$ cat config.mk
export PLATFORM = ihp-sg13g2
export DESIGN_NAME = hub75_bcm_scanner
export DESIGN_NICKNAME = d
export VERILOG_FILES = /design/src/rtl/hub75_bcm_scanner.sv
export SDC_FILE = /design/constraint.sdc
export NUM_CORES = 1
export LEC_CHECK = 0
export BUFFER_PORTS_ARGS = -buffer_cell sg13g2_buf_4
export CORE_MARGIN = 22
export CORE_UTILIZATION = 50
export DETAILED_ROUTE_END_ITERATION = 12
export MAX_ROUTING_LAYER = Metal4
export PLACE_DENSITY = 0.74
export SYNTH_ARGS = -nofsm -noshare
export SYNTH_HDL_FRONTEND = slang
export SYNTH_SLANG_ARGS = --single-unit
$ cat constraint.sdc
create_clock -name clk -period 1.72 [get_ports clk]
set_clock_uncertainty 0.2 [all_clocks]
set_input_delay 0.172 -clock clk [delete_from_list [all_inputs] [get_ports clk]]
set_output_delay 0.172 -clock clk [all_outputs]
set_load 0.01 [all_outputs]
$ cat src/rtl/hub75_bcm_scanner.sv
// hub75_bcm_scanner
// Drives a HUB75 LED panel with binary-coded modulation. Each (row, plane) pair is
// shifted out of the frame memory while the previously latched pair is being shown.
// Plane p is shown for base_on<<p clocks. Blanking guard clocks surround every latch pulse.
// Constraints: rows, columns and depth are powers of two and at least 2. base_on >= 1 and blank >= 1.
module hub75_bcm_scanner #(
    parameter int rows    = 8,
    parameter int columns = 32,
    parameter int depth   = 8,
    parameter int base_on = 4,
    parameter int blank   = 2
) (
    input  logic                       clk,
    input  logic                       rst,
    input  logic                       en,
    output logic [$clog2(rows)-1:0]    rd_row,
    output logic [$clog2(columns)-1:0] rd_col,
    output logic [$clog2(depth)-1:0]   rd_plane,
    input  logic [6*depth-1:0]         pix,
    output logic                       r0,
    output logic                       g0,
    output logic                       b0,
    output logic                       r1,
    output logic                       g1,
    output logic                       b1,
    output logic [$clog2(rows)-1:0]    a,
    output logic                       oe,
    output logic                       lat,
    output logic                       oclk,
    output logic                       frame_start,
    output logic                       busy
);

    localparam int RW = $clog2(rows);
    localparam int CW = $clog2(columns);
    localparam int PW = $clog2(depth);
    localparam int TW = $clog2(base_on) + depth;
    localparam int SW = $clog2(2 * columns + 2);
    localparam int BW = $clog2(blank + 1);

    localparam logic [2:0] IDLE       = 3'd0;
    localparam logic [2:0] PRIME      = 3'd1;
    localparam logic [2:0] RUN        = 3'd2;
    localparam logic [2:0] BLANK_PRE  = 3'd3;
    localparam logic [2:0] LATCH      = 3'd4;
    localparam logic [2:0] BLANK_POST = 3'd5;

    // The step counter runs from 0 to 2*columns+1.
    // An even step presents an address and an odd step captures its data.
    // The last step only drops oclk.
    localparam logic [SW-1:0] STEP_LAST      = SW'(2 * columns + 1);
    localparam logic [SW-1:0] STEP_LAST_ADDR = SW'(2 * columns - 1);
    localparam logic [BW-1:0] BLANK_LOAD     = BW'(blank - 1);
    localparam logic [RW-1:0] ROW_LAST       = RW'(rows - 1);
    localparam logic [PW-1:0] PLANE_LAST     = PW'(depth - 1);
    localparam logic [TW-1:0] BASE           = TW'(base_on);

    logic [2:0]    state;
    logic [SW-1:0] step;
    logic          shift_done;
    logic [TW-1:0] timer;
    logic [BW-1:0] blank_cnt;
    logic [5:0]    colour;
    logic [5:0]    plane_bits;
    logic          shifting;
    logic          handover;
    logic          post_done;
    logic          shift_start;
    logic          go_idle;

    // Pick the bit of the current plane out of each of the six colour channels.
    for (genvar k = 0; k < 6; k++) begin : g_chan
        logic [depth-1:0] chan;
        assign chan          = pix[k*depth +: depth];
        assign plane_bits[k] = chan[rd_plane];
    end

    assign {b1, g1, r1, b0, g0, r0} = colour;
    assign busy = (state != IDLE);

    // Decode the conditions under which the shift engine and the display engine hand over.
    always_comb begin
        shifting    = ((state == PRIME) || (state == RUN)) && !shift_done;
        handover    = ((state == PRIME) || (state == RUN)) && shift_done && (timer == '0);
        post_done   = (state == BLANK_POST) && (blank_cnt == '0);
        shift_start = ((state == IDLE) && en) || post_done;
        go_idle     = handover && !en;
    end

    // Control sequencer.
    // Walks through the blanking and latch phases.
    // Owns the panel row select and the (row, plane) pair being fetched.
    always_ff @(posedge clk or posedge rst) begin
        if (rst) begin
            state       <= IDLE;
            blank_cnt   <= '0;
            lat         <= 1'b0;
            frame_start <= 1'b0;
            a           <= '0;
            rd_row      <= '0;
            rd_plane    <= '0;
        end else begin
            case (state)
                IDLE: begin
                    if (en) begin
                        state <= PRIME;
                    end
                end
                PRIME, RUN: begin
                    if (handover) begin
                        if (en) begin
                            state     <= BLANK_PRE;
                            blank_cnt <= BLANK_LOAD;
                        end else begin
                            state    <= IDLE;
                            rd_row   <= '0;
                            rd_plane <= '0;
                        end
                    end
                end
                BLANK_PRE: begin
                    if (blank_cnt == '0) begin
                        state       <= LATCH;
                        lat         <= 1'b1;
                        a           <= rd_row;
                        frame_start <= (rd_row == '0) && (rd_plane == '0);
                    end else begin
                        blank_cnt <= blank_cnt - BW'(1);
                    end
                end
                LATCH: begin
                    state       <= BLANK_POST;
                    lat         <= 1'b0;
                    frame_start <= 1'b0;
                    blank_cnt   <= BLANK_LOAD;
                end
                BLANK_POST: begin
                    if (blank_cnt == '0) begin
                        state <= RUN;
                        if (rd_plane == PLANE_LAST) begin
                            rd_plane <= '0;
                            rd_row   <= (rd_row == ROW_LAST) ? '0 : rd_row + RW'(1);
                        end else begin
                            rd_plane <= rd_plane + PW'(1);
                        end
                    end else begin
                        blank_cnt <= blank_cnt - BW'(1);
                    end
                end
                default: begin
                    state <= IDLE;
                end
            endcase
        end
    end

    // Shift engine.
    // Steps through the columns and captures each pixel one clock after its address.
    // oclk is raised in the clock that follows the data update.
    always_ff @(posedge clk or posedge rst) begin
        if (rst) begin
            step       <= '0;
            shift_done <= 1'b0;
            rd_col     <= '0;
            oclk       <= 1'b0;
            colour     <= '0;
        end else if (shift_start) begin
            step       <= '0;
            shift_done <= 1'b0;
            rd_col     <= '0;
            oclk       <= 1'b0;
        end else if (go_idle) begin
            rd_col <= '0;
        end else if (shifting) begin
            step <= step + SW'(1);
            if (step[0]) begin
                oclk <= 1'b0;
                if (step == STEP_LAST) begin
                    shift_done <= 1'b1;
                end else begin
                    colour <= plane_bits;
                    if (step < STEP_LAST_ADDR) begin
                        rd_col <= rd_col + CW'(1);
                    end
                end
            end else if (step != '0) begin
                oclk <= 1'b1;
            end
        end
    end

    // Display engine.
    // Keeps oe low for base_on<<plane clocks after the latched plane goes live.
    // It is otherwise blanked.
    always_ff @(posedge clk or posedge rst) begin
        if (rst) begin
            timer <= '0;
            oe    <= 1'b1;
        end else if (post_done) begin
            timer <= BASE << rd_plane;
            oe    <= 1'b0;
        end else if ((state == RUN) && (timer != '0)) begin
            timer <= timer - TW'(1);
            if (timer == TW'(1)) begin
                oe <= 1'b1;
            end
        end
    end

endmodule
==> qor.csv, run 1 <==
stage,metric,value,unit
clocking,"CTS clk-pin slew, worst paths",50,ps
global_routing,number of global-route vias before repair,2565,
drt,DR iter-0 viols,161,
min_path,Worst Hold Path Cells,2,
floorplanning,n_taps,0,
drt,DRC,0,
floorplanning,Initial Util,0.5163,
worst_setup_path,Reg-to-Reg End,rd_row[0]$_DFFE_PP0P_,
cells_and_area,# nets final,437,
cells_and_area,Layout Utilization,0.6551,
drt,WL Metal3,4.314,mm
logic_synthesis,Post-Syn Area,5115,um^2
logic_synthesis,YS warnings,1,
power_and_ir_drop,Pint,3353,uW
worst_setup_path,Worst Reg-to-Reg Cells,5,
clocking,Setup Buffers After CTS,0,
sta,max-fanout violation count,0,
place,GPL Wtd Cong,0.6859,
sta,final hold violations,0,
power_and_ir_drop,Clock Power Share,0.089,
worst_setup_path,startpoint types,register,
global_routing,largest net degree at the start of global routing,9,
floorplanning,Site Rows,26,
power_and_ir_drop,total chip power,4767,uW
place,PortBufs,75,
drt,vias per std cell,6.296,
worst_setup_path,CP arrival,1500,ps
clocking,Root Buffer Master,buf_4,
sta,Final Critical Period,1581,ps
logic_synthesis,syn_nets,333,
worst_setup_path,CP max FO,5,
floorplanning,I/O pin cnt,76,
cells_and_area,FILL cells,509,
place,Detailed Place HPWL,8.859,mm
floorplanning,Core Area,9907,um^2
sta,fmax,632.4,MHz
clocking,TritonCTS clock tree,built,
power_and_ir_drop,Peak VDD IR,4610,uV
clocking,TritonCTS Buffers,9,
place,dpl cells,374,
logic_synthesis,Syn Inst Count,282,
cells_and_area,"commonest cells after routing, fill and taps aside","buf_4, dfrbpq_1, buf_1",
power_and_ir_drop,combinational fraction of design power,0.434,
worst_setup_path,critical path class,register to register,
global_routing,GRT Residual Overflow,0,
drt,Antenna Nets Post-Route,0,
flow_run,max cap viols,0,
clocking,clk sinks,47,
clocking,clock latency on the worst-skew pair,230,ps
sta,Slew HR,0.8929,
worst_setup_path,FF-to-FF setup slack,140,ps
logic_synthesis,synthesis-stage register bit count,47,
sta,fin crit share,0.9193,
global_routing,wire length of the first global-routing pass,17.11,mm
drt,final wirelength,10.71,mm
sta,Final setup viols,0,
cells_and_area,share of cells above drive strength 1,0.2623,
drt,DR top layer,Metal4,
drt,DRT Metal2 WL,6.136,mm
status,outcome,"complete, no violations",
clocking,clock buffer depth,2,
sta,Worst Tran Pin Value,268.6,ps
power_and_ir_drop,Switching Fraction,0.2966,
sta,Slew Limit Fails,0,
worst_setup_path,FF-to-FF Start,timer[1]$_DFFE_PP0P_,
sta,Fin Setup TNS,0,ps
logic_synthesis,distinct cell type count after synthesis,34,
floorplanning,Die X,145.1,um
cells_and_area,ant diodes,0,
drt,DR WL Metal4,264,um
power_and_ir_drop,Leak,0.2535,uW
cells_and_area,Final Non-Filler Cells,385,
drt,via count,2424,
min_path,Hold Path Origin,blank_cnt[1]$_DFFE_PP0P_,
min_path,HP Class,register to register,
power_and_ir_drop,Pwr Density,734.5,nW/um^2
worst_setup_path,CP Capture Type,register,
power_and_ir_drop,Reg power frac,0.478,
power_and_ir_drop,switching power,1414,uW
sta,RSZ-0062 raised after global routing,no,
global_routing,Total GRT Usage,0.09907,
drt,WL per Instance,27.83,um
clocking,htree depth,3,
floorplanning,die area,21070,um^2
drt,Pre-Repair DR Iteration Count,4,
floorplanning,die height,145.1,um
global_routing,initial antenna violation count,0,
min_path,"Endpoint, Worst Hold",blank_cnt[1]$_DFFE_PP0P_,
cells_and_area,"most common cell after layout, fill and taps aside",buf_4,
worst_setup_path,Worst Path Required,1640,ps
logic_synthesis,Syn Area/Cell,18.14,um^2
logic_synthesis,sequential-to-total area share from yosys stat,0.4502,
cells_and_area,Layout area overhead,26.89,%
power groups by stage:
stage / Combinational (uW) / Clock (uW) / Sequential [uW]
2_1_floorplan: 1450 / 0 / 2240
3_3_place_gp: 2040 / 0 / 2280
3_5_place_dp: 2070 / 0 / 2300
4_1_cts: 2080 / 440 / 2280
5_1_grt: 2260 / 476 / 2320
6_report: 2070 / 423 / 2280
cells in the mapped netlist, drive strengths merged:
cell	count	area share
nand3b	6	0.015
a21oi	19	0.035
xnor2	4	0.011
buf	14	0.025
inv	10	0.011
o21ai	12	0.021
nor3	12	0.021
nor2b	4	0.0085
mux4	12	0.089
or4	2	0.0057
nand4	9	0.019
nand3	16	0.028
or3	4	0.0099
mux2	19	0.067
nand2	15	0.022
and2	1	0.0018
nor2	26	0.039
nand2b	12	0.021
a221oi	1	0.0028
a22oi	3	0.0064
dfrbpq	47	0.45
nor4	7	0.021
a21o	7	0.017
or2	6	0.011
and3	1	0.0025
xor2	12	0.034
and4	1	0.0028
worst max path at each step:
stage          cells past startpoint                       to            startpoint
2_1_floorplan                      1         a[0]$_DFFE_PP0P_                   rst
3_3_place_gp                       5  rd_plane[2]$_DFFE_PP0P_  timer[0]$_DFFE_PP0P_
3_5_place_dp                       5    rd_row[0]$_DFFE_PP0P_  timer[0]$_DFFE_PP0P_
4_1_cts                            5  rd_plane[2]$_DFFE_PP0P_  timer[0]$_DFFE_PP0P_
5_1_grt                            5  rd_plane[2]$_DFFE_PP0P_  timer[0]$_DFFE_PP0P_
6_report                           5    rd_row[0]$_DFFE_PP0P_  timer[1]$_DFFE_PP0P_
worst max-delay path, cell delays in order (launching register included):
cell      delay (ps)
dfrbpq_1         230
nor4_2           210
nand4_1          290
a22oi_1          310
nand2_2          100
mux2_1           130
timing repair:
item                                   in CTS  in global routing
resized for setup                           0                  0
hold buffers                                1                  0
endpoints found under the hold margin       1                  0
registers in the layout, summed over array words and instances, names as in the netlist:
register and count:
timer 10, step 7, colour 6, rd_col 5, a 3, rd_plane 3
rd_row 3, state 3, blank_cnt 2, frame_start 1, lat 1, oclk 1
oe 1, shift_done 1
area by class of cell:
type | instances | area, um^2 | area share
clock buffers | 9 | 130.6 | 0.02013
clock inverters | 1 | 5.443 | 0.0008387
inverters | 10 | 54.43 | 0.008387
multi-input cells | 211 | 2629 | 0.4051
flip-flops and latches | 47 | 2302 | 0.3548
repair buffers | 107 | 1368 | 0.2108
stage by stage:
stage	hold slack, ps	setup slack [ps]	area, um^2
floorplan	54.65	319.0	5115
global placement	63.02	240.2	6338
detailed placement	71.33	179.9	6338
CTS	84.49	169.1	6490
global route	93.54	29.55	6490
finish	79.89	138.7	6490
cell families (layout without fill, tap and decap cells):
group | count (synthesis) | in the layout | synth area share
simple gates | 122 | 122 | 0.2292
flops | 47 | 47 | 0.4502
compound gates | 42 | 42 | 0.08263
mux | 31 | 31 | 0.1568
buf+inv | 24 | 127 | 0.03583
xor+xnor | 16 | 16 | 0.04541
layer usage:
metal / vias to the layer above / global-route usage
Metal1: 1277 / -
Metal3: 35 / 0.1007
Metal4: 0 / 0
Metal2: 1112 / 0.1960
Metal5: - / -
Power figures use the tool's default switching activity.
==> inputs of run 2 (changes only) <==
--- a/config.mk
+++ b/config.mk
@@ -10,7 +10,7 @@
 export CORE_UTILIZATION = 50
 export DETAILED_ROUTE_END_ITERATION = 12
 export MAX_ROUTING_LAYER = Metal4
-export PLACE_DENSITY = 0.74
+export PLACE_DENSITY = 0.8
 export SYNTH_ARGS = -nofsm -noshare
 export SYNTH_HDL_FRONTEND = slang
 export SYNTH_SLANG_ARGS = --single-unit
==> run 2 against run 1 <==
  * Die area did not move
  * Clock-buffer cell count did not move
  * Combinational power fell by 2%
  * Via count fell by 1.3%
  * Final area fell by 0.42%
  * Critical path type unchanged
  * Highest routed layer unchanged
==> qor.csv, run 2 (synthesized netlist as in run 1, its figures left out) <==
stage,metric,value,unit,change
sta,Final setup viols,0,,unchanged
drt,Pre-Repair DR Iteration Count,4,,unchanged
worst_setup_path,Worst Path Required,1630,ps,about the same
global_routing,wire length of the first global-routing pass,17.23,mm,+0.67%
sta,Slew Limit Fails,0,,unchanged
sta,RSZ-0062 raised after global routing,no,,
global_routing,initial antenna violation count,0,,unchanged
place,PortBufs,75,,unchanged
cells_and_area,FF/Latch Area,2302,um^2,unchanged
cells_and_area,multi-input logic area,2629,um^2,unchanged
sta,Worst Tran Pin Value,295.5,ps,+26.94 ps
clocking,htree depth,3,,unchanged
cells_and_area,biggest regs,"timer x10, step x7, colour x6",,
place,Detailed Place HPWL,9.072,mm,+2.4%
floorplanning,I/O pin cnt,76,,unchanged
cells_and_area,FILL cells,515,,+1.2%
sta,fin crit share,0.9202,,about the same
cells_and_area,max reg flops,10,,unchanged
drt,WL per Instance,28.12,um,+1.0%
worst_setup_path,Worst Reg-to-Reg Cells,7,,+2
worst_setup_path,Reg-to-Reg End,rd_row[1]$_DFFE_PP0P_,,
min_path,Hold Path Origin,blank_cnt[1]$_DFFE_PP0P_,,
floorplanning,Site Rows,26,,unchanged
global_routing,GRT Residual Overflow,0,,unchanged
worst_setup_path,FF-to-FF Start,state[2]$_DFFE_PP0P_,,
cells_and_area,Largest Register,timer,,
sta,Fin Setup TNS,0,ps,unchanged
sta,Slew HR,0.8821,,-0.01074
sta,hold slack,86.21,ps,+6.322 ps
status,outcome,"complete, no violations",,
power_and_ir_drop,Leak,0.2561,uW,+1.0%
power_and_ir_drop,Pwr Density,731.9,nW/um^2,-0.35%
global_routing,Total GRT Usage,0.09999,,+0.0009179
floorplanning,die height,145.1,um,unchanged
drt,vias per std cell,6.213,,-1.3%
flow_run,max cap viols,0,,unchanged
sta,fmax,631.8,MHz,about the same
worst_setup_path,critical path class,register to register,,
floorplanning,Core Area,9907,um^2,unchanged
worst_setup_path,startpoint types,register,,
worst_setup_path,CP max FO,7,,+2
cells_and_area,Layout Utilization,0.6524,,-0.002747
floorplanning,die area,21070,um^2,unchanged
drt,Antenna Nets Post-Route,0,,unchanged
clocking,TritonCTS Buffers,9,,unchanged
floorplanning,Die X,145.1,um,unchanged
floorplanning,Initial Util,0.5163,,unchanged
min_path,HP Class,register to register,,
cells_and_area,# nets final,437,,unchanged
clocking,Root Buffer Master,buf_4,,
drt,DR iter-0 viols,152,,-5.6%
sta,Final Critical Period,1583,ps,+1.524 ps
clocking,Setup Buffers After CTS,0,,unchanged
drt,final wirelength,10.83,mm,+1.0%
worst_setup_path,CP arrival,1490,ps,about the same
drt,via count,2392,,-1.3%
cells_and_area,Layout area overhead,26.36,%,
drt,DRC,0,,unchanged
sta,max-fanout violation count,0,,unchanged
global_routing,number of global-route vias before repair,2556,,-0.35%
clocking,"Gates resized, CTS repair",0,,unchanged
worst_setup_path,CP Capture Type,register,,
cells_and_area,ant diodes,0,,unchanged
clocking,clk sinks,47,,unchanged
power_and_ir_drop,total chip power,4730,uW,-0.77%
min_path,Worst Hold Path Cells,2,,unchanged
power_and_ir_drop,Peak VDD IR,6436,uV,+40%
clocking,clock latency on the worst-skew pair,230,ps,about the same
cells_and_area,"commonest cells after routing, fill and taps aside","buf_4, dfrbpq_1, buf_1",,
worst_setup_path,FF-to-FF setup slack,140,ps,about the same
global_routing,largest net degree at the start of global routing,9,,unchanged
cells_and_area,"most common cell after layout, fill and taps aside",buf_4,,
sta,final hold violations,0,,unchanged
clocking,clock buffer depth,2,,unchanged
floorplanning,n_taps,0,,unchanged
place,GPL Wtd Cong,0.6179,,-9.9%
cells_and_area,share of cells above drive strength 1,0.2468,,-0.01558
clocking,TritonCTS clock tree,built,,
clocking,"CTS clk-pin slew, worst paths",50,ps,about the same
min_path,"Endpoint, Worst Hold",blank_cnt[1]$_DFFE_PP0P_,,
==> run 2: what timing repair did <==
action	CTS	global route
hold buffers	2	0
endpoints found under the setup margin	0	0
hold endpoints to repair	2	0
==> run 2: report_power, final <==
part | internal [uW] | switching (uW)
Combinational | 1110 | 917
Sequential | 2020 | 264
Clock | 194 | 224
Total | 3330 | 1400
==> run 2: worst max-delay path by stage <==
| stage | cells after the start | to | slack, ps | from |
|---|---|---|---|---|
| 6_report | 7 | rd_row[1]$_DFFE_PP0P_ | 140 | state[2]$_DFFE_PP0P_ |
| 5_1_grt | 7 | rd_row[1]$_DFFE_PP0P_ | 30 | state[2]$_DFFE_PP0P_ |
| 4_1_cts | 6 | rd_col[4]$_DFFE_PP0P_ | 160 | state[1]$_DFFE_PP0P_ |
| 3_5_place_dp | 6 | rd_col[4]$_DFFE_PP0P_ | 180 | state[1]$_DFFE_PP0P_ |
| 3_3_place_gp | 5 | timer[6]$_DFFE_PP0P_ | 230 | state[1]$_DFFE_PP0P_ |
| 2_1_floorplan | 1 | a[0]$_DFFE_PP0P_ | 320 | rst |
==> run 2: layout make-up <==
cell class | instances | area share
multi-input combinational | 211 | 0.4068
sequential | 47 | 0.3563
timing repair buffer | 107 | 0.2075
clock buffer | 9 | 0.02021
inverter | 10 | 0.008422
clock inverter | 1 | 0.0008422
==> run 2: stage by stage <==
step / setup slack (ps) / std cells / instance area, um^2
floorplan: 319.0 / 282 / 5115
detailed placement: 175.1 / 373 / 6294
global placement: 233.6 / 373 / 6294
finish: 137.2 / 385 / 6463
CTS: 155.0 / 385 / 6463
global route: 28.20 / 385 / 6463
==> run 2: critical path: stages (launching register included) <==
cell and delay (ps):
dfrbpq_1 250, nor2b_2 240, nand3_1 160, buf_1 170
buf_1 150, nor2_1 110, nand3b_1 120, nand3_1 70
==> run 2: per-layer routing <==
layer   global-route usage  part of all wire  up-vias  wire length, um
Metal4            0.001308             0.024        0              255
Metal5                   -                 0        -                0
Metal2              0.2072              0.62     1068             6661
Metal3             0.09359              0.36       44             3908
Metal1                   -                 -     1280                -
